===== config.mk =====
export PLATFORM = ihp-sg13g2
export DESIGN_NAME = dma_block_initiator
export DESIGN_NICKNAME = d
export VERILOG_FILES = /design/src/rtl/dma_pkg.sv /design/src/rtl/dma_block_initiator.sv
export SDC_FILE = /design/constraint.sdc
export NUM_CORES = 1
export LEC_CHECK = 0
export BUFFER_PORTS_ARGS = -buffer_cell sg13g2_buf_2
export CORE_MARGIN = 20
export CORE_UTILIZATION = 45
export DETAILED_ROUTE_END_ITERATION = 10
export GPL_ROUTABILITY_DRIVEN = 0
export PLACE_DENSITY = 0.77
export SYNTH_ARGS = -nofsm -noshare
export SYNTH_HDL_FRONTEND = slang
export SYNTH_SLANG_ARGS = --single-unit

===== constraint.sdc =====
create_clock -name clk -period 2.8 [get_ports clk]
set_clock_uncertainty 0.05 [all_clocks]
set_input_delay 0.7 -clock clk [delete_from_list [all_inputs] [get_ports clk]]
set_output_delay 0.7 -clock clk [all_outputs]
set_load 0.05 [all_outputs]

===== src/rtl/dma_pkg.sv =====
// Shared definitions for the block-memory DMA initiator: default widths, FSM state
// encoding and the word-slice helper for flattened block arrays.
package dma_pkg;

    localparam int ADDR_WIDTH_DEF = 16;
    localparam int DATA_WIDTH_DEF = 16;
    localparam int BLOCK_SIZE_DEF = 25;

    typedef enum logic [2:0] {
        IDLE      = 3'd0,
        WRITE     = 3'd1,
        READ_REQ  = 3'd2,
        READ_WAIT = 3'd3,
        HOLD      = 3'd4
    } dma_init_state_t;

    // LSB position of word k inside a flattened block (word k at [k*dw +: dw]).
    function automatic int word_lsb(input int k, input int dw);
        return k * dw;
    endfunction

endpackage


===== src/rtl/dma_block_initiator.sv =====
// DMA block initiator: streams source words into DMA memory, issues one block read,
// captures the block and hands it on over valid/ready. DMA_BLOCK_PERF_EN adds busy_cycles.
//
// state     | meaning
// IDLE      | waiting for start; done pulses here after a completed operation
// WRITE     | one memory write per accepted source word
// READ_REQ  | single-cycle block-read request
// READ_WAIT | DMA output valid; captured into blk_data at the closing edge
// HOLD      | blk_valid high until the consumer accepts
module dma_block_initiator
    import dma_pkg::*;
#(
    parameter int ADDR_WIDTH = ADDR_WIDTH_DEF,
    parameter int DATA_WIDTH = DATA_WIDTH_DEF,
    parameter int BLOCK_SIZE = BLOCK_SIZE_DEF
) (
    input  logic                             clk,
    input  logic                             rst_n,
    input  logic                             start,
    input  logic [ADDR_WIDTH-1:0]            base_addr,
    input  logic [ADDR_WIDTH-1:0]            word_count,
    output logic                             busy,
    output logic                             done,
    input  logic [DATA_WIDTH-1:0]            src_data,
    input  logic                             src_valid,
    output logic                             src_ready,
    output logic                             mem_enable,
    output logic                             mem_rw,
    output logic [ADDR_WIDTH-1:0]            mem_address,
    output logic [DATA_WIDTH-1:0]            mem_wdata,
    input  logic [BLOCK_SIZE*DATA_WIDTH-1:0] mem_rdata,
    output logic [BLOCK_SIZE*DATA_WIDTH-1:0] blk_data,
    output logic                             blk_valid,
    input  logic                             blk_ready
`ifdef DMA_BLOCK_PERF_EN
    ,
    output logic [31:0]                      busy_cycles
`endif
);

    localparam logic [2:0] ST_IDLE      = IDLE;
    localparam logic [2:0] ST_WRITE     = WRITE;
    localparam logic [2:0] ST_READ_REQ  = READ_REQ;
    localparam logic [2:0] ST_READ_WAIT = READ_WAIT;
    localparam logic [2:0] ST_HOLD      = HOLD;

    logic [2:0]                      state_q, state_d;
    logic [ADDR_WIDTH-1:0]           base_q, base_d;
    logic [ADDR_WIDTH-1:0]           count_q, count_d;
    logic [ADDR_WIDTH-1:0]           wr_cnt_q, wr_cnt_d;
    logic [BLOCK_SIZE*DATA_WIDTH-1:0] blk_data_q, blk_data_d;
    logic                            done_q, done_d;

    always_comb begin
        state_d    = state_q;
        base_d     = base_q;
        count_d    = count_q;
        wr_cnt_d   = wr_cnt_q;
        blk_data_d = blk_data_q;
        done_d     = 1'b0;
        case (state_q)
            ST_IDLE: begin
                if (start) begin
                    base_d   = base_addr;
                    count_d  = word_count;
                    wr_cnt_d = '0;
                    state_d  = (word_count != '0) ? ST_WRITE : ST_READ_REQ;
                end
            end
            ST_WRITE: begin
                if (src_valid) begin
                    wr_cnt_d = wr_cnt_q + ADDR_WIDTH'(1);
                    if (wr_cnt_q == count_q - ADDR_WIDTH'(1)) begin
                        state_d = ST_READ_REQ;
                    end
                end
            end
            ST_READ_REQ: begin
                state_d = ST_READ_WAIT;
            end
            ST_READ_WAIT: begin
                for (int k = 0; k < BLOCK_SIZE; k++) begin
                    blk_data_d[word_lsb(k, DATA_WIDTH) +: DATA_WIDTH] =
                        mem_rdata[word_lsb(k, DATA_WIDTH) +: DATA_WIDTH];
                end
                state_d = ST_HOLD;
            end
            ST_HOLD: begin
                if (blk_ready) begin
                    done_d  = 1'b1;
                    state_d = ST_IDLE;
                end
            end
            default: begin
                state_d = ST_IDLE;
            end
        endcase
    end

    always_ff @(posedge clk or negedge rst_n) begin
        if (!rst_n) begin
            state_q    <= ST_IDLE;
            base_q     <= '0;
            count_q    <= '0;
            wr_cnt_q   <= '0;
            blk_data_q <= '0;
            done_q     <= 1'b0;
        end else begin
            state_q    <= state_d;
            base_q     <= base_d;
            count_q    <= count_d;
            wr_cnt_q   <= wr_cnt_d;
            blk_data_q <= blk_data_d;
            done_q     <= done_d;
        end
    end

    // Write address and data are forced to zero whenever no write is issued.
    always_comb begin
        busy        = (state_q != ST_IDLE);
        done        = done_q;
        src_ready   = (state_q == ST_WRITE);
        mem_rw      = (state_q == ST_READ_REQ);
        mem_enable  = ((state_q == ST_WRITE) && src_valid) || (state_q == ST_READ_REQ);
        mem_address = '0;
        mem_wdata   = '0;
        if ((state_q == ST_WRITE) && src_valid) begin
            mem_address = base_q + wr_cnt_q;
            mem_wdata   = src_data;
        end
        blk_valid   = (state_q == ST_HOLD);
        blk_data    = blk_data_q;
    end

`ifdef DMA_BLOCK_PERF_EN
    logic [31:0] busy_cycles_q, busy_cycles_d;

    always_comb begin
        busy_cycles_d = busy_cycles_q;
        if ((state_q == ST_IDLE) && start) begin
            busy_cycles_d = '0;
        end else if ((state_q != ST_IDLE) && (busy_cycles_q != '1)) begin
            busy_cycles_d = busy_cycles_q + 32'd1;
        end
    end

    always_ff @(posedge clk or negedge rst_n) begin
        if (!rst_n) begin
            busy_cycles_q <= '0;
        end else begin
            busy_cycles_q <= busy_cycles_d;
        end
    end

    assign busy_cycles = busy_cycles_q;
`endif

endmodule


**Word level (Yosys, flattened, before mapping)**

Cells that the tools add are included.

- RAM bits: 0
- Input bits: 453
- ROM bits: 0
- Logic and storage cells: 40
- Latch bits: 0
- Memories: 0
- Bits in registers: 452
- Output and inout port bits: 438

- $lt $le $gt $ge: 0
- Reduce and logical (&&, ||, !) cells: 9
- Add/subtract/negate cells: 3
- Equal/unequal tests: 9
- Muxes and demuxes: 13
- Div/mod/pow operators: 0
- Shift operators: 0
- $mul: 0
- Bitwise logic cells: 0

Operators by type and width:

| cell | number |
|---|---|
| $mux W16 | 4 |
| $pmux W16 S2 | 1 |
| $add A16 B1 Y16 const B | 1 |
| $add A16 B16 Y16 | 1 |
| $eq A16 B16 Y1 | 1 |
| $reduce_bool A16 Y1 | 1 |
| $sub A16 B1 Y16 const B | 1 |
| $pmux W3 S5 | 1 |
| $mux W3 | 4 |
| $eq A3 B2 Y1 const B | 2 |
| $ne A2 B1 Y1 const B | 2 |
| $ne A2 B2 Y1 const B | 2 |
| $reduce_and A4 Y1 | 1 |
| $eq A3 B1 Y1 const B | 1 |
| $eq A3 B3 Y1 const B | 1 |
| $logic_not A3 Y1 | 1 |
| $reduce_and A3 Y1 | 1 |
| $reduce_bool A3 Y1 | 1 |
| $mux W1 | 2 |
| $mux W2 | 1 |
| $reduce_and A2 Y1 | 1 |
| $reduce_bool A2 Y1 | 1 |
| $logic_and A1 B1 Y1 | 1 |
| $logic_or A1 B1 Y1 | 1 |

**Longest topological paths before layout**

Gate-level depths: netlist (run 1).

- Depth in word-level cells: 5
- Gate-level depth with buffers: 12
- Mapped depth without buffers: 10

**Worst setup path after synthesis (run 1)**

OpenSTA, ideal clock, no wires.

- Path kind: reg-to-output
- Start point: reg wr_cnt_q[1]
- End point: out mem_address[15]
- Required time: 2.050 ns
- Path buffers: 2
- Path slack: 0.318 ns
- Stages on the path, launching flop included: 13
- Arrival: 1.732 ns
- Path through: dfrbpq_1 buf_8 a22oi_1 or2_1 a221oi_1 buf_2 a21o_1 a221oi_1 nor3_1 o21ai_1 o21ai_1 o21ai_1 a21oi_1

- Word-level cells in the longest chain between the ends: 2

Ends and longest elaborated chain:

| element | RTL line | source |
|---|---|---|
| from (decl) | dma_block_initiator.sv:50 | `logic [ADDR_WIDTH-1:0] wr_cnt_q, wr_cnt_d;` |
| from (signal assigned) | dma_block_initiator.sv:112 | `wr_cnt_q <= wr_cnt_d;` |
| $add A16 B16 Y16 | dma_block_initiator.sv:128 | `mem_address = base_q + wr_cnt_q;` |
| $mux W16 | dma_block_initiator.sv:127 | `if ((state_q == ST_WRITE) && src_valid) begin` |
| to (decl) | dma_block_initiator.sv:29 | `output logic [ADDR_WIDTH-1:0] mem_address,` |

Every way passes these cells.

**Worst setup path in the final report (run 1)**

- Start point: reg base_q[0]
- End point: out mem_address[15]

- Word-level cells in the longest chain between the ends: 2

Ends and longest elaborated chain:

| element | RTL line | source |
|---|---|---|
| from (decl) | dma_block_initiator.sv:48 | `logic [ADDR_WIDTH-1:0] base_q, base_d;` |
| from (signal assigned) | dma_block_initiator.sv:110 | `base_q <= base_d;` |
| $add A16 B16 Y16 | dma_block_initiator.sv:128 |  |
| $mux W16 | dma_block_initiator.sv:127 |  |

Every way passes these cells.

==> metrics.csv, run 1 <==
stage,metric,value,unit
yosys,ys_ff_latch,452,
sta,fmax,352.7,MHz
sta,rsz0062_at_grt,yes,
route,wl,99360,microns
yosys,syn_area_per_cell,27.14,sq um
die,die_x,313.7,microns
cells_and_area,n_antenna_cell,0,
hold_path,min_path_type,register to register,
die,core_area,73300,sq um
route,vias_per_cell,6.073,
worst_setup_path,cp_max_fo,4,
cts,clockRootBuffer,buf_8,
worst_setup_path,ff2ff_path_depth,11,
worst_setup_path,critPathKind,register to output port,
route,detail-route-antenna-nets,0,
cells_and_area,fin_cells,2331,
sta,worstMarginPinSlew,0.2941,ns
yosys,synth_top_area_cell,dfrbpq_1,
worst_setup_path,critPathLaunch,base_q[0],
cts,cts_hold_buffers,0,
yosys,syn_area,33710,sq um
power,p_per_area,372.2,nW/um^2
cts,h-tree-depth,4,
worst_setup_path,worstSetupStartpointType,register,
sta,timing.final.crit_share,101.2,%
global_routing,grt_pass1_wl,135300,microns
global_routing,grt_pass1_vias,14900,
sta,setup_viol,3,
outcome,status,"finished, violations left",
power,pwr-share-seq,53.1,%
yosys,synthTopCellsByArea,"dfrbpq_1 (66%), mux2_1 (23%), xnor2_1 (1.6%)",
yosys,ys_types,37,
global_routing,antenna_found_initial,0,
yosys,ys.flop_type,dfrbpq_1,
power,ir_drop,5486,uV
power,internal-power,13.86,mW
yosys,synth_top_area_share,65.68,%
yosys,yosys_warnings,1,
cts,cts_tree,done,
yosys,syn-num-nets,1695,
worst_setup_path,required,2.05,ns
sta,fanout_violations,1,
worst_setup_path,timing.critical_path.to,mem_address[15],
die,ios,891,
global_routing,overflow,0,
worst_setup_path,worst_r2r_endpoint,wr_cnt_q[15],
cells_and_area,fin_nets,2778,
cts,insertion_delay,0.40,ns
die,dieArea,98410,sq um
place,dp.cells,2218,
run,max_cap_viol_count,0,
cts,clock_sinks,452,
sta,period_minus_slack,2.835,ns
die,num_rows,71,
route,drtIter0Drc,647,
cts,clock_path_buffers,3,
sta,drv_slew,0,
die,initial_core_util,45.99,%
die,tap_cells,0,
place,placed_cell_area,42160,sq um
place,portBuffers,890,
route,via_count,14160,
yosys,synth_most_common_cell,dfrbpq_1,
hold_path,hold_start,blk_data[395],
power,leakagePower,2153,nW
route,drt_pass1_iterations,4,
cts,path_clk_slew,0.02,ns
sta,fin_ws,-0.03489,ns
power,power_frac_comb,11.1,%
die,die_h,313.7,microns
route,route.detailed.drc,0,
power,p_switching,3.325,mW
route,routedWlPerCell,42.62,microns
sta,hold_viol,0,
yosys,synth_commonest_cells,"dfrbpq_1 (452), mux2_1 (435), buf_1 (60)",
power,netSwitchingFraction,19.34,%
sta,relSlewSlack,88.27,%
cells_and_area,final_layout_size_suffix_gt1_share,43.63,%
power,pwr-share-clk,35.8,%
yosys,ys_seq_area_share,65.68,%
outcome,violations,"max-fanout violations, negative setup slack",
power,total_power,17.19,mW
worst_setup_path,r2r_slack,0.78,ns
place,dp_slack,0.07277,ns
yosys,syn_inst,1242,
cts,numCtsBuffers,74,
worst_setup_path,arrival,2.08,ns
cells_and_area,syn_to_final_growth,37.02,%
global_routing,grt_usage,12.56,%
place,dp_hpwl,83090,microns
worst_setup_path,critPathCaptureType,output port,
worst_setup_path,regToRegStartpoint,state_q[0],
global_routing,grt_max_degree,17,
hold_path,hold_depth,1,
cells_and_area,fin_area,46190,sq um
repair_timing:
action | CTS | global route
setup buffers | 23 | 14
resized for setup | 22 | 8
endpoints found under the setup margin | 4 | 7
pin swaps | 16 | 14
through the flow:
step	util [%]	hold slack (ns)	TNS, ns
after CTS	62.88	0.2666	-0.06786
after global routing	63.02	0.2715	-0.8415
after detailed placement	57.52	0.2587	0
after floorplan	-	0.2558	0
after global placement	57.52	0.2577	0
final	63.02	0.2622	-0.07172
how the worst min path moves through the flow:
stage / to
finish: blk_data[395]
CTS: blk_data[359]
floorplan: base_q[12]
global placement: blk_data[40]
global route: blk_data[350]
detailed placement: blk_data[175]
layout by cell type, fill, tap and decap left out, types with 6 or more instances in the layout:
| cell type | instances |
|---|---|
| inv_1 | 9 |
| or2_1 | 12 |
| buf_2 | 897 |
| and2_1 | 31 |
| mux2_1 | 435 |
| nor4_1 | 8 |
| xnor2_1 | 36 |
| o21ai_1 | 24 |
| nand2_1 | 17 |
| buf_1 | 184 |
| nor3_1 | 6 |
| nand3_1 | 8 |
| nand2b_1 | 10 |
| buf_16 | 80 |
| a21oi_1 | 9 |
| buf_8 | 8 |
| dfrbpq_1 | 439 |
| dfrbpq_2 | 13 |
| nor2_1 | 43 |
| a21o_1 | 8 |
| xor2_1 | 16 |
registers in the layout, indices dropped and copies added, names as in the netlist:
signal,count
blk_data,400
base_q,16
count_q,16
wr_cnt_q,16
state_q,3
done,1
routing by layer:
layer	GRT usage [%]	vias up	routed length [microns]
Metal5	0.1391	-	322
Metal4	0.6288	10	2619
Metal3	20.12	279	44830
Metal2	30.42	6990	51580
Metal1	-	6876	-
kinds of logic after synthesis:
family          Yosys count  share of synthesized area [%]
buf+inv                  90                          2.772
xor+xnor                 52                          2.239
simple gates            162                          4.311
mux                     436                          23.47
compound gates           50                          1.523
flops                   452                          65.68
final cells by class:
| type | count | area (sq um) |
|---|---|---|
| inverter | 9 | 48.99 |
| sequential | 452 | 22170 |
| timing repair buffer | 1088 | 9638 |
| clock buffer | 81 | 3652 |
| fill | 3253 | 27110 |
| clock inverter | 1 | 10.89 |
| multi-input combinational | 700 | 10670 |
critical path, stage by stage, from the launching register on:
cell and delay (ns):
dfrbpq_2 0.20, a22oi_1 0.11, or2_1 0.12, a221oi_1 0.08
buf_2 0.10, a21o_1 0.13, a221oi_1 0.13, nor3_2 0.10
o21ai_1 0.21, o21ai_1 0.14, or3_1 0.17, a21oi_2 0.09
buf_8 0.11
power groups by stage:
stage | logic [mW] | registers, mW | clock network [mW]
floorplan | 0.683 | 9.59 | 0
global placement | 1.79 | 9.17 | 0
detailed placement | 1.80 | 9.19 | 0
CTS | 1.88 | 9.13 | 6.19
global route | 2.00 | 9.16 | 6.41
finish | 1.90 | 9.13 | 6.16
No activity file was read; power rests on OpenSTA's default activity.
==> inputs of run 2 (changes only) <==
- clock period: 2.8 -> 3.25 ns (I/O delays scaled with it)
==> run 2 against run 1 <==
Clock power fell by 14%; via count fell by 1.3%; critical path depth unchanged; setup slack improved by 0.24 ns; non-clock buffer count fell by 33; total power decreased by 14%; sequential power fell by 14%; sequential share of layout area is 0.35 points higher; the flow finishes with violations (max-fanout violations); highest routed layer unchanged.
==> metrics.csv, run 2 (synthesized netlist as in run 1, its figures left out) <==
stage,metric,value,unit,change
sta,relSlewSlack,82.02,%,-6.2 points
cts,insertion_delay,0.41,ns,about the same
power,total_power,14.75,mW,-14%
sta,period_minus_slack,3.047,ns,
worst_setup_path,critPathLaunch,wr_cnt_q[4],,
cells_and_area,final_layout_size_suffix_gt1_share,43.43,%,-0.20 points
cts,cts_tree,done,,
sta,fin_ws,0.2030,ns,+0.2379 ns
die,core_area,73300,sq um,unchanged
sta,setup_viol,0,,-3
worst_setup_path,critPathCaptureType,output port,,
cells_and_area,mostFrequentLayoutCell,buf_2,,
run,max_cap_viol_count,0,,unchanged
outcome,violations,max-fanout violations,,
worst_setup_path,worstSetupStartpointType,register,,
worst_setup_path,arrival,2.18,ns,+0.10 ns
cts,clock_sinks,452,,unchanged
global_routing,antenna_found_initial,0,,unchanged
cts,numCtsBuffers,74,,unchanged
cts,clock_path_buffers,3,,unchanged
die,initial_core_util,45.99,%,unchanged
place,portBuffers,890,,unchanged
cells_and_area,multi_input_area,10640,sq um,-0.31%
cells_and_area,n_antenna_cell,0,,unchanged
cells_and_area,largest_reg_flops,400,,unchanged
cells_and_area,fillers,3323,,+2.2%
sta,timing.final.crit_share,93.75,%,
cts,path_clk_slew,0.02,ns,about the same
die,ios,891,,unchanged
route,drt_pass1_iterations,4,,unchanged
place,dp_slack,0.4653,ns,+0.3926 ns
worst_setup_path,cp_max_fo,7,,+3
die,dieArea,98410,sq um,unchanged
sta,fmax,328.2,MHz,
route,detail-route-antenna-nets,0,,unchanged
worst_setup_path,regToRegStartpoint,count_q[1],,
cells_and_area,post-route-util,62.49,%,-0.53 points
cells_and_area,syn_to_final_growth,35.87,%,
power,leakagePower,2159,nW,+0.32%
die,die_h,313.7,microns,unchanged
global_routing,grt_pass1_wl,134500,microns,-0.61%
worst_setup_path,critPathKind,register to output port,,
global_routing,overflow,0,,unchanged
global_routing,grt_max_degree,17,,unchanged
cts,h-tree-depth,4,,unchanged
sta,fanout_violations,1,,unchanged
sta,drv_slew,0,,unchanged
cts,clockRootBuffer,buf_8,,
die,tap_cells,0,,unchanged
power,p_per_area,322.0,nW/um^2,-13%
power,ir_drop,3790,uV,-31%
global_routing,grt_pass1_vias,14840,,-0.44%
die,die_x,313.7,microns,unchanged
cells_and_area,fin_nets,2745,,-1.2%
route,routedWlPerCell,42.83,microns,+0.48%
global_routing,grt_usage,12.51,%,-0.047 points
hold_path,min_path_type,register to register,,
outcome,status,"finished, violations left",,
cells_and_area,regArea,22140,sq um,-0.11%
route,wl,98420,microns,-0.94%
die,num_rows,71,,unchanged
route,route.detailed.drc,0,,unchanged
worst_setup_path,required,2.39,ns,+0.34 ns
route,drtIter0Drc,658,,+1.7%
sta,hold_viol,0,,unchanged
hold_path,hold_start,blk_data[226],,
sta,fin_setup_tns,0,ns,+0.07172 ns
cells_and_area,layout_common_cells,"buf_2 (902), dfrbpq_1 (452), mux2_1 (435)",,
place,dp_hpwl,82920,microns,-0.20%
route,via_count,13970,,-1.3%
route,vias_per_cell,6.080,,+0.12%
sta,worstMarginPinSlew,0.4508,ns,+0.1566 ns
run 2: cell types whose count changed in the layout (fill, tap and decap cells not counted), sizes merged:
| cell | delta |
|---|---|
| buf | -33 |
run 2: area by class of cell:
type	count	share of cell area [%]
clock buffer	81	7.974
clock inverter	1	0.02377
inverter	9	0.1070
multi-input combinational	700	23.23
sequential	452	48.34
timing repair buffer	1055	20.32
run 2: path summary, 6_finish.rpt:
kind | to | slack (ns) | depth (start not counted)
setup / recovery | mem_address[15] | 0.20 | 12
hold / removal | blk_data[226] | 0.26 | 1
setup reg to reg | state_q[0] | 1.19 | 10
hold reg to reg | blk_data[226] | 0.26 | 1
max in group asynchronous | blk_data[387] | 1.61 | 5
min in group asynchronous | blk_data[322] | 0.67 | 1
run 2: where the power goes:
part           internal [mW]  switching, mW  total [mW]
registers               7.71          0.169        7.87
logic                  0.591          0.967        1.56
clock network           3.60           1.71        5.31
run 2: what timing repair did:
action,CTS,global route
endpoints found under the setup margin,2,3
resized for setup,1,1
hold buffers,0,0
cloned,0,0
setup buffers,0,2
pin swaps,0,2
run 2: critical path, cell delays in order (launching register included):
cell and delay [ns]:
dfrbpq_1 0.24, and2_1 0.11, nor4_1 0.14, a221oi_1 0.07, buf_2 0.10, a21o_1 0.13
a221oi_1 0.12, nor3_2 0.10, o21ai_1 0.21, a21oi_1 0.15, or3_1 0.16, a21oi_1 0.09
buf_4 0.15
run 2: through the flow:
step           std cells  hold slack, ns  area, sq um
5_1_grt             2298          0.2723        45800
3_3_place_gp        2214          0.2585        42110
6_report            2298          0.2635        45800
3_5_place_dp        2214          0.2588        42110
2_1_floorplan       1242          0.2558        33710
4_1_cts             2296          0.2665        45780
run 2: routing by layer:
layer | track usage [%] | routed length, microns
Metal2 | 30.36 | 51170
Metal4 | 0.3296 | 2030
Metal5 | 0.02434 | 55
Metal3 | 20.35 | 45170
==> inputs of run 3 (changes only) <==
- ABC_AREA: unset -> 1
==> run 3 against run 2 <==
The flow still finishes with violations (max-fanout violations); largest power group unchanged; total power increased by 90%; cell count is 4.4% higher; routed wire length is 2.1% higher; combinational power grew to 6.7 times the previous value; core utilization rose by 0.69 points; count of clock-buffer cells in the layout unchanged.
==> metrics.csv, run 3 <==
stage,metric,value,unit,change
route,vias_per_cell,6.017,,-1.0%
sta,drv_slew,0,,unchanged
die,die_x,312.5,microns,-0.40%
die,core_area,73040,sq um,-0.35%
yosys,ys_types,28,,-24%
yosys,ys.flop_type,dfrbpq_1,,
route,drtIter0Drc,745,,+13%
cells_and_area,final_layout_size_suffix_gt1_share,42.79,%,-0.64 points
yosys,syn_area,33400,sq um,-0.91%
global_routing,gr-max-usage-layer,Metal2,,
route,detail-route-antenna-nets,0,,unchanged
die,ios,891,,unchanged
run,max_cap_viol_count,0,,unchanged
worst_setup_path,cp_max_fo,3,,-4
cells_and_area,syn_to_final_growth,38.15,%,
cells_and_area,post-route-util,63.18,%,+0.69 points
yosys,synth_mux_area_share,22.81,%,-0.66 points
yosys,syn-num-nets,1760,,+3.8%
yosys,yosys.area_share.xor_xnor,0.9994,%,-1.2 points
worst_setup_path,required,2.39,ns,about the same
worst_setup_path,critPathCaptureType,output port,,
cts,cts_hold_buffers,0,,unchanged
outcome,violations,max-fanout violations,,
route,drt_pass1_iterations,5,,+1
cells_and_area,fin_cells,2400,,+4.4%
die,num_rows,71,,unchanged
yosys,synth-simple-area-share,6.469,%,+2.2 points
yosys,ys_ff_latch,452,,unchanged
yosys,synthTopCellsByArea,"dfrbpq_1 (66%), mux2_1 (23%), nand2_1 (2.1%)",,
cells_and_area,fin_nets,2847,,+3.7%
sta,period_minus_slack,3.131,ns,+0.08407 ns
sta,setup_viol,0,,unchanged
worst_setup_path,arrival,2.27,ns,+0.09 ns
cts,clock_path_buffers,3,,unchanged
cts,cts_tree,done,,
place,dp_hpwl,83500,microns,+0.70%
worst_setup_path,worstSetupStartpointType,register,,
global_routing,grt_usage,12.88,%,+0.37 points
place,dp.cells,2298,,+3.8%
route,route.detailed.drc,0,,unchanged
yosys,synth_compound_area_share,1.200,%,-0.32 points
sta,relSlewSlack,86.25,%,+4.2 points
sta,hold_viol,0,,unchanged
global_routing,grt_max_degree,17,,unchanged
cts,path_clk_slew,0.02,ns,about the same
cells_and_area,mostFrequentLayoutCell,buf_2,,
yosys,synth_top_area_cell,dfrbpq_1,,
cells_and_area,n_antenna_cell,0,,unchanged
global_routing,antenna_found_initial,1,,+1
yosys,synth_commonest_cells,"dfrbpq_1 (452), mux2_1 (420), nand2_1 (97)",,
cells_and_area,largest_reg_flops,400,,unchanged
yosys,syn_area_per_cell,25.56,sq um,-5.8%
sta,rsz0062_at_grt,yes,,
global_routing,use_metal2,28.63,%,-1.7 points
cts,clock_sinks,452,,unchanged
die,dieArea,97630,sq um,-0.80%
sta,fin_setup_tns,0,ns,unchanged
cells_and_area,layout_common_cells,"buf_2 (895), dfrbpq_1 (450), mux2_1 (420)",,
sta,worstMarginPinSlew,0.3448,ns,-0.1060 ns
global_routing,overflow,0,,unchanged
sta,timing.final.crit_share,96.34,%,+2.6 points
power,leakagePower,2126,nW,-1.6%
power,ir_drop,10140,uV,+170%
worst_setup_path,critPathKind,register to output port,,
route,via_count,14440,,+3.4%
outcome,status,"finished, violations left",,
route,routedWlPerCell,41.85,microns,-2.3%
cts,clockRootBuffer,buf_8,,
yosys,yosys_warnings,1,,unchanged
global_routing,grt_pass1_vias,15440,,+4.0%
global_routing,grt_util_metal4,0.1393,%,-0.19 points
sta,fanout_violations,1,,unchanged
hold_path,min_path_type,register to register,,
die,die_h,312.5,microns,-0.40%
yosys,synth_comb_area_leader,multiplexers,,
yosys,syn_inst,1307,,+5.2%
power,p_per_area,607.4,nW/um^2,+89%
yosys,synth_top_area_share,66.29,%,+0.60 points
die,initial_core_util,45.73,%,-0.26 points
yosys,ys_seq_area_share,66.29,%,+0.60 points
global_routing,use_metal3,23.23,%,+2.9 points
yosys,synth_most_common_cell,dfrbpq_1,,
route,wl,100400,microns,+2.1%
die,tap_cells,0,,unchanged
cts,h-tree-depth,4,,unchanged
cts,insertion_delay,0.41,ns,about the same
global_routing,grt_pass1_wl,137700,microns,+2.3%
place,portBuffers,890,,unchanged
cts,numCtsBuffers,74,,unchanged
sta,fmax,319.4,MHz,-2.7%
==> run 3: area by class of cell <==
type                            instances  area [sq um]
Timing Repair Buffer                 1069          9439
Inverter                               58         321.1
Fill cell                            3263         26890
Sequential cell                       452         22150
Clock buffer                           81          3652
Clock inverter                          1         10.89
Multi-Input combinational cell        739         10580
==> run 3: final timing paths <==
check,start,endpoint,slack (ns),cells past startpoint
max in group asynchronous,rst_n,blk_data[291],1.59,5
setup reg to reg,count_q[1],state_q[1],0.97,18
hold reg to reg,base_q[6],base_q[6],0.26,2
min in group asynchronous,rst_n,blk_data[22],0.78,2
setup / recovery,wr_cnt_q[0],mem_address[15],0.12,21
hold / removal,base_q[6],base_q[6],0.26,2
==> run 3: what timing repair did <==
| item | 4_1_cts | 5_1_grt |
|---|---|---|
| setup buffers | 2 | 18 |
| setup endpoints to repair | 1 | 4 |
| resized for setup | 1 | 22 |
| pin swaps | 1 | 11 |
==> run 3: through the flow <==
stage                     hold slack (ns)  cell area (sq um)  total power [mW]  worst slack [ns]
final                              0.2615              46150             28.03            0.1189
after global placement             0.2532              42240             22.46            0.5844
after detailed placement           0.2550              42240             22.58            0.4451
after floorplan                    0.2400              33400             18.99            0.5819
after CTS                          0.2637              45930             27.98          0.004263
after global routing               0.2722              46150             28.83           -0.1437
==> run 3: kinds of logic (layout without fill, tap and decap cells) <==
family / after synthesis / in the layout
xor gates and xnor gates: 23 / 23
AOI/OAI and AO/OA: 43 / 43
buffers and inverters: 116 / 1209
muxes: 420 / 420
and+or+nand+nor: 253 / 253
DFF: 452 / 452
==> run 3: routing by layer <==
layer,up-vias,wire length [microns],part of all wire (%)
Metal5,-,5,0.0050
Metal4,2,1854,1.8
Metal3,263,50650,50
Metal2,7118,47930,48
Metal1,7058,-,-
==> run 3: worst max-delay path, stage by stage (launching register included) <==
cell	delay [ns]
dfrbpq_1	0.19
nand2_2	0.06
o21ai_1	0.13
nand2_1	0.10
nand2_2	0.05
nand2_2	0.06
nand3_1	0.07
nand3_1	0.14
nand2_2	0.07
nand3_1	0.11
nand2_2	0.06
nand2_2	0.06
nand2_2	0.04
nand3_1	0.08
nand2_1	0.07
nand3_1	0.13
nand2_2	0.08
buf_1	0.08
nand3_1	0.07
nand2_1	0.06
nor2b_2	0.04
buf_8	0.09
==> run 3: report_power, final <==
group	switching, mW	total [mW]	internal (mW)
clock	1.72	5.32	3.60
combinational	6.85	10.4	3.55
sequential	1.04	12.3	11.3
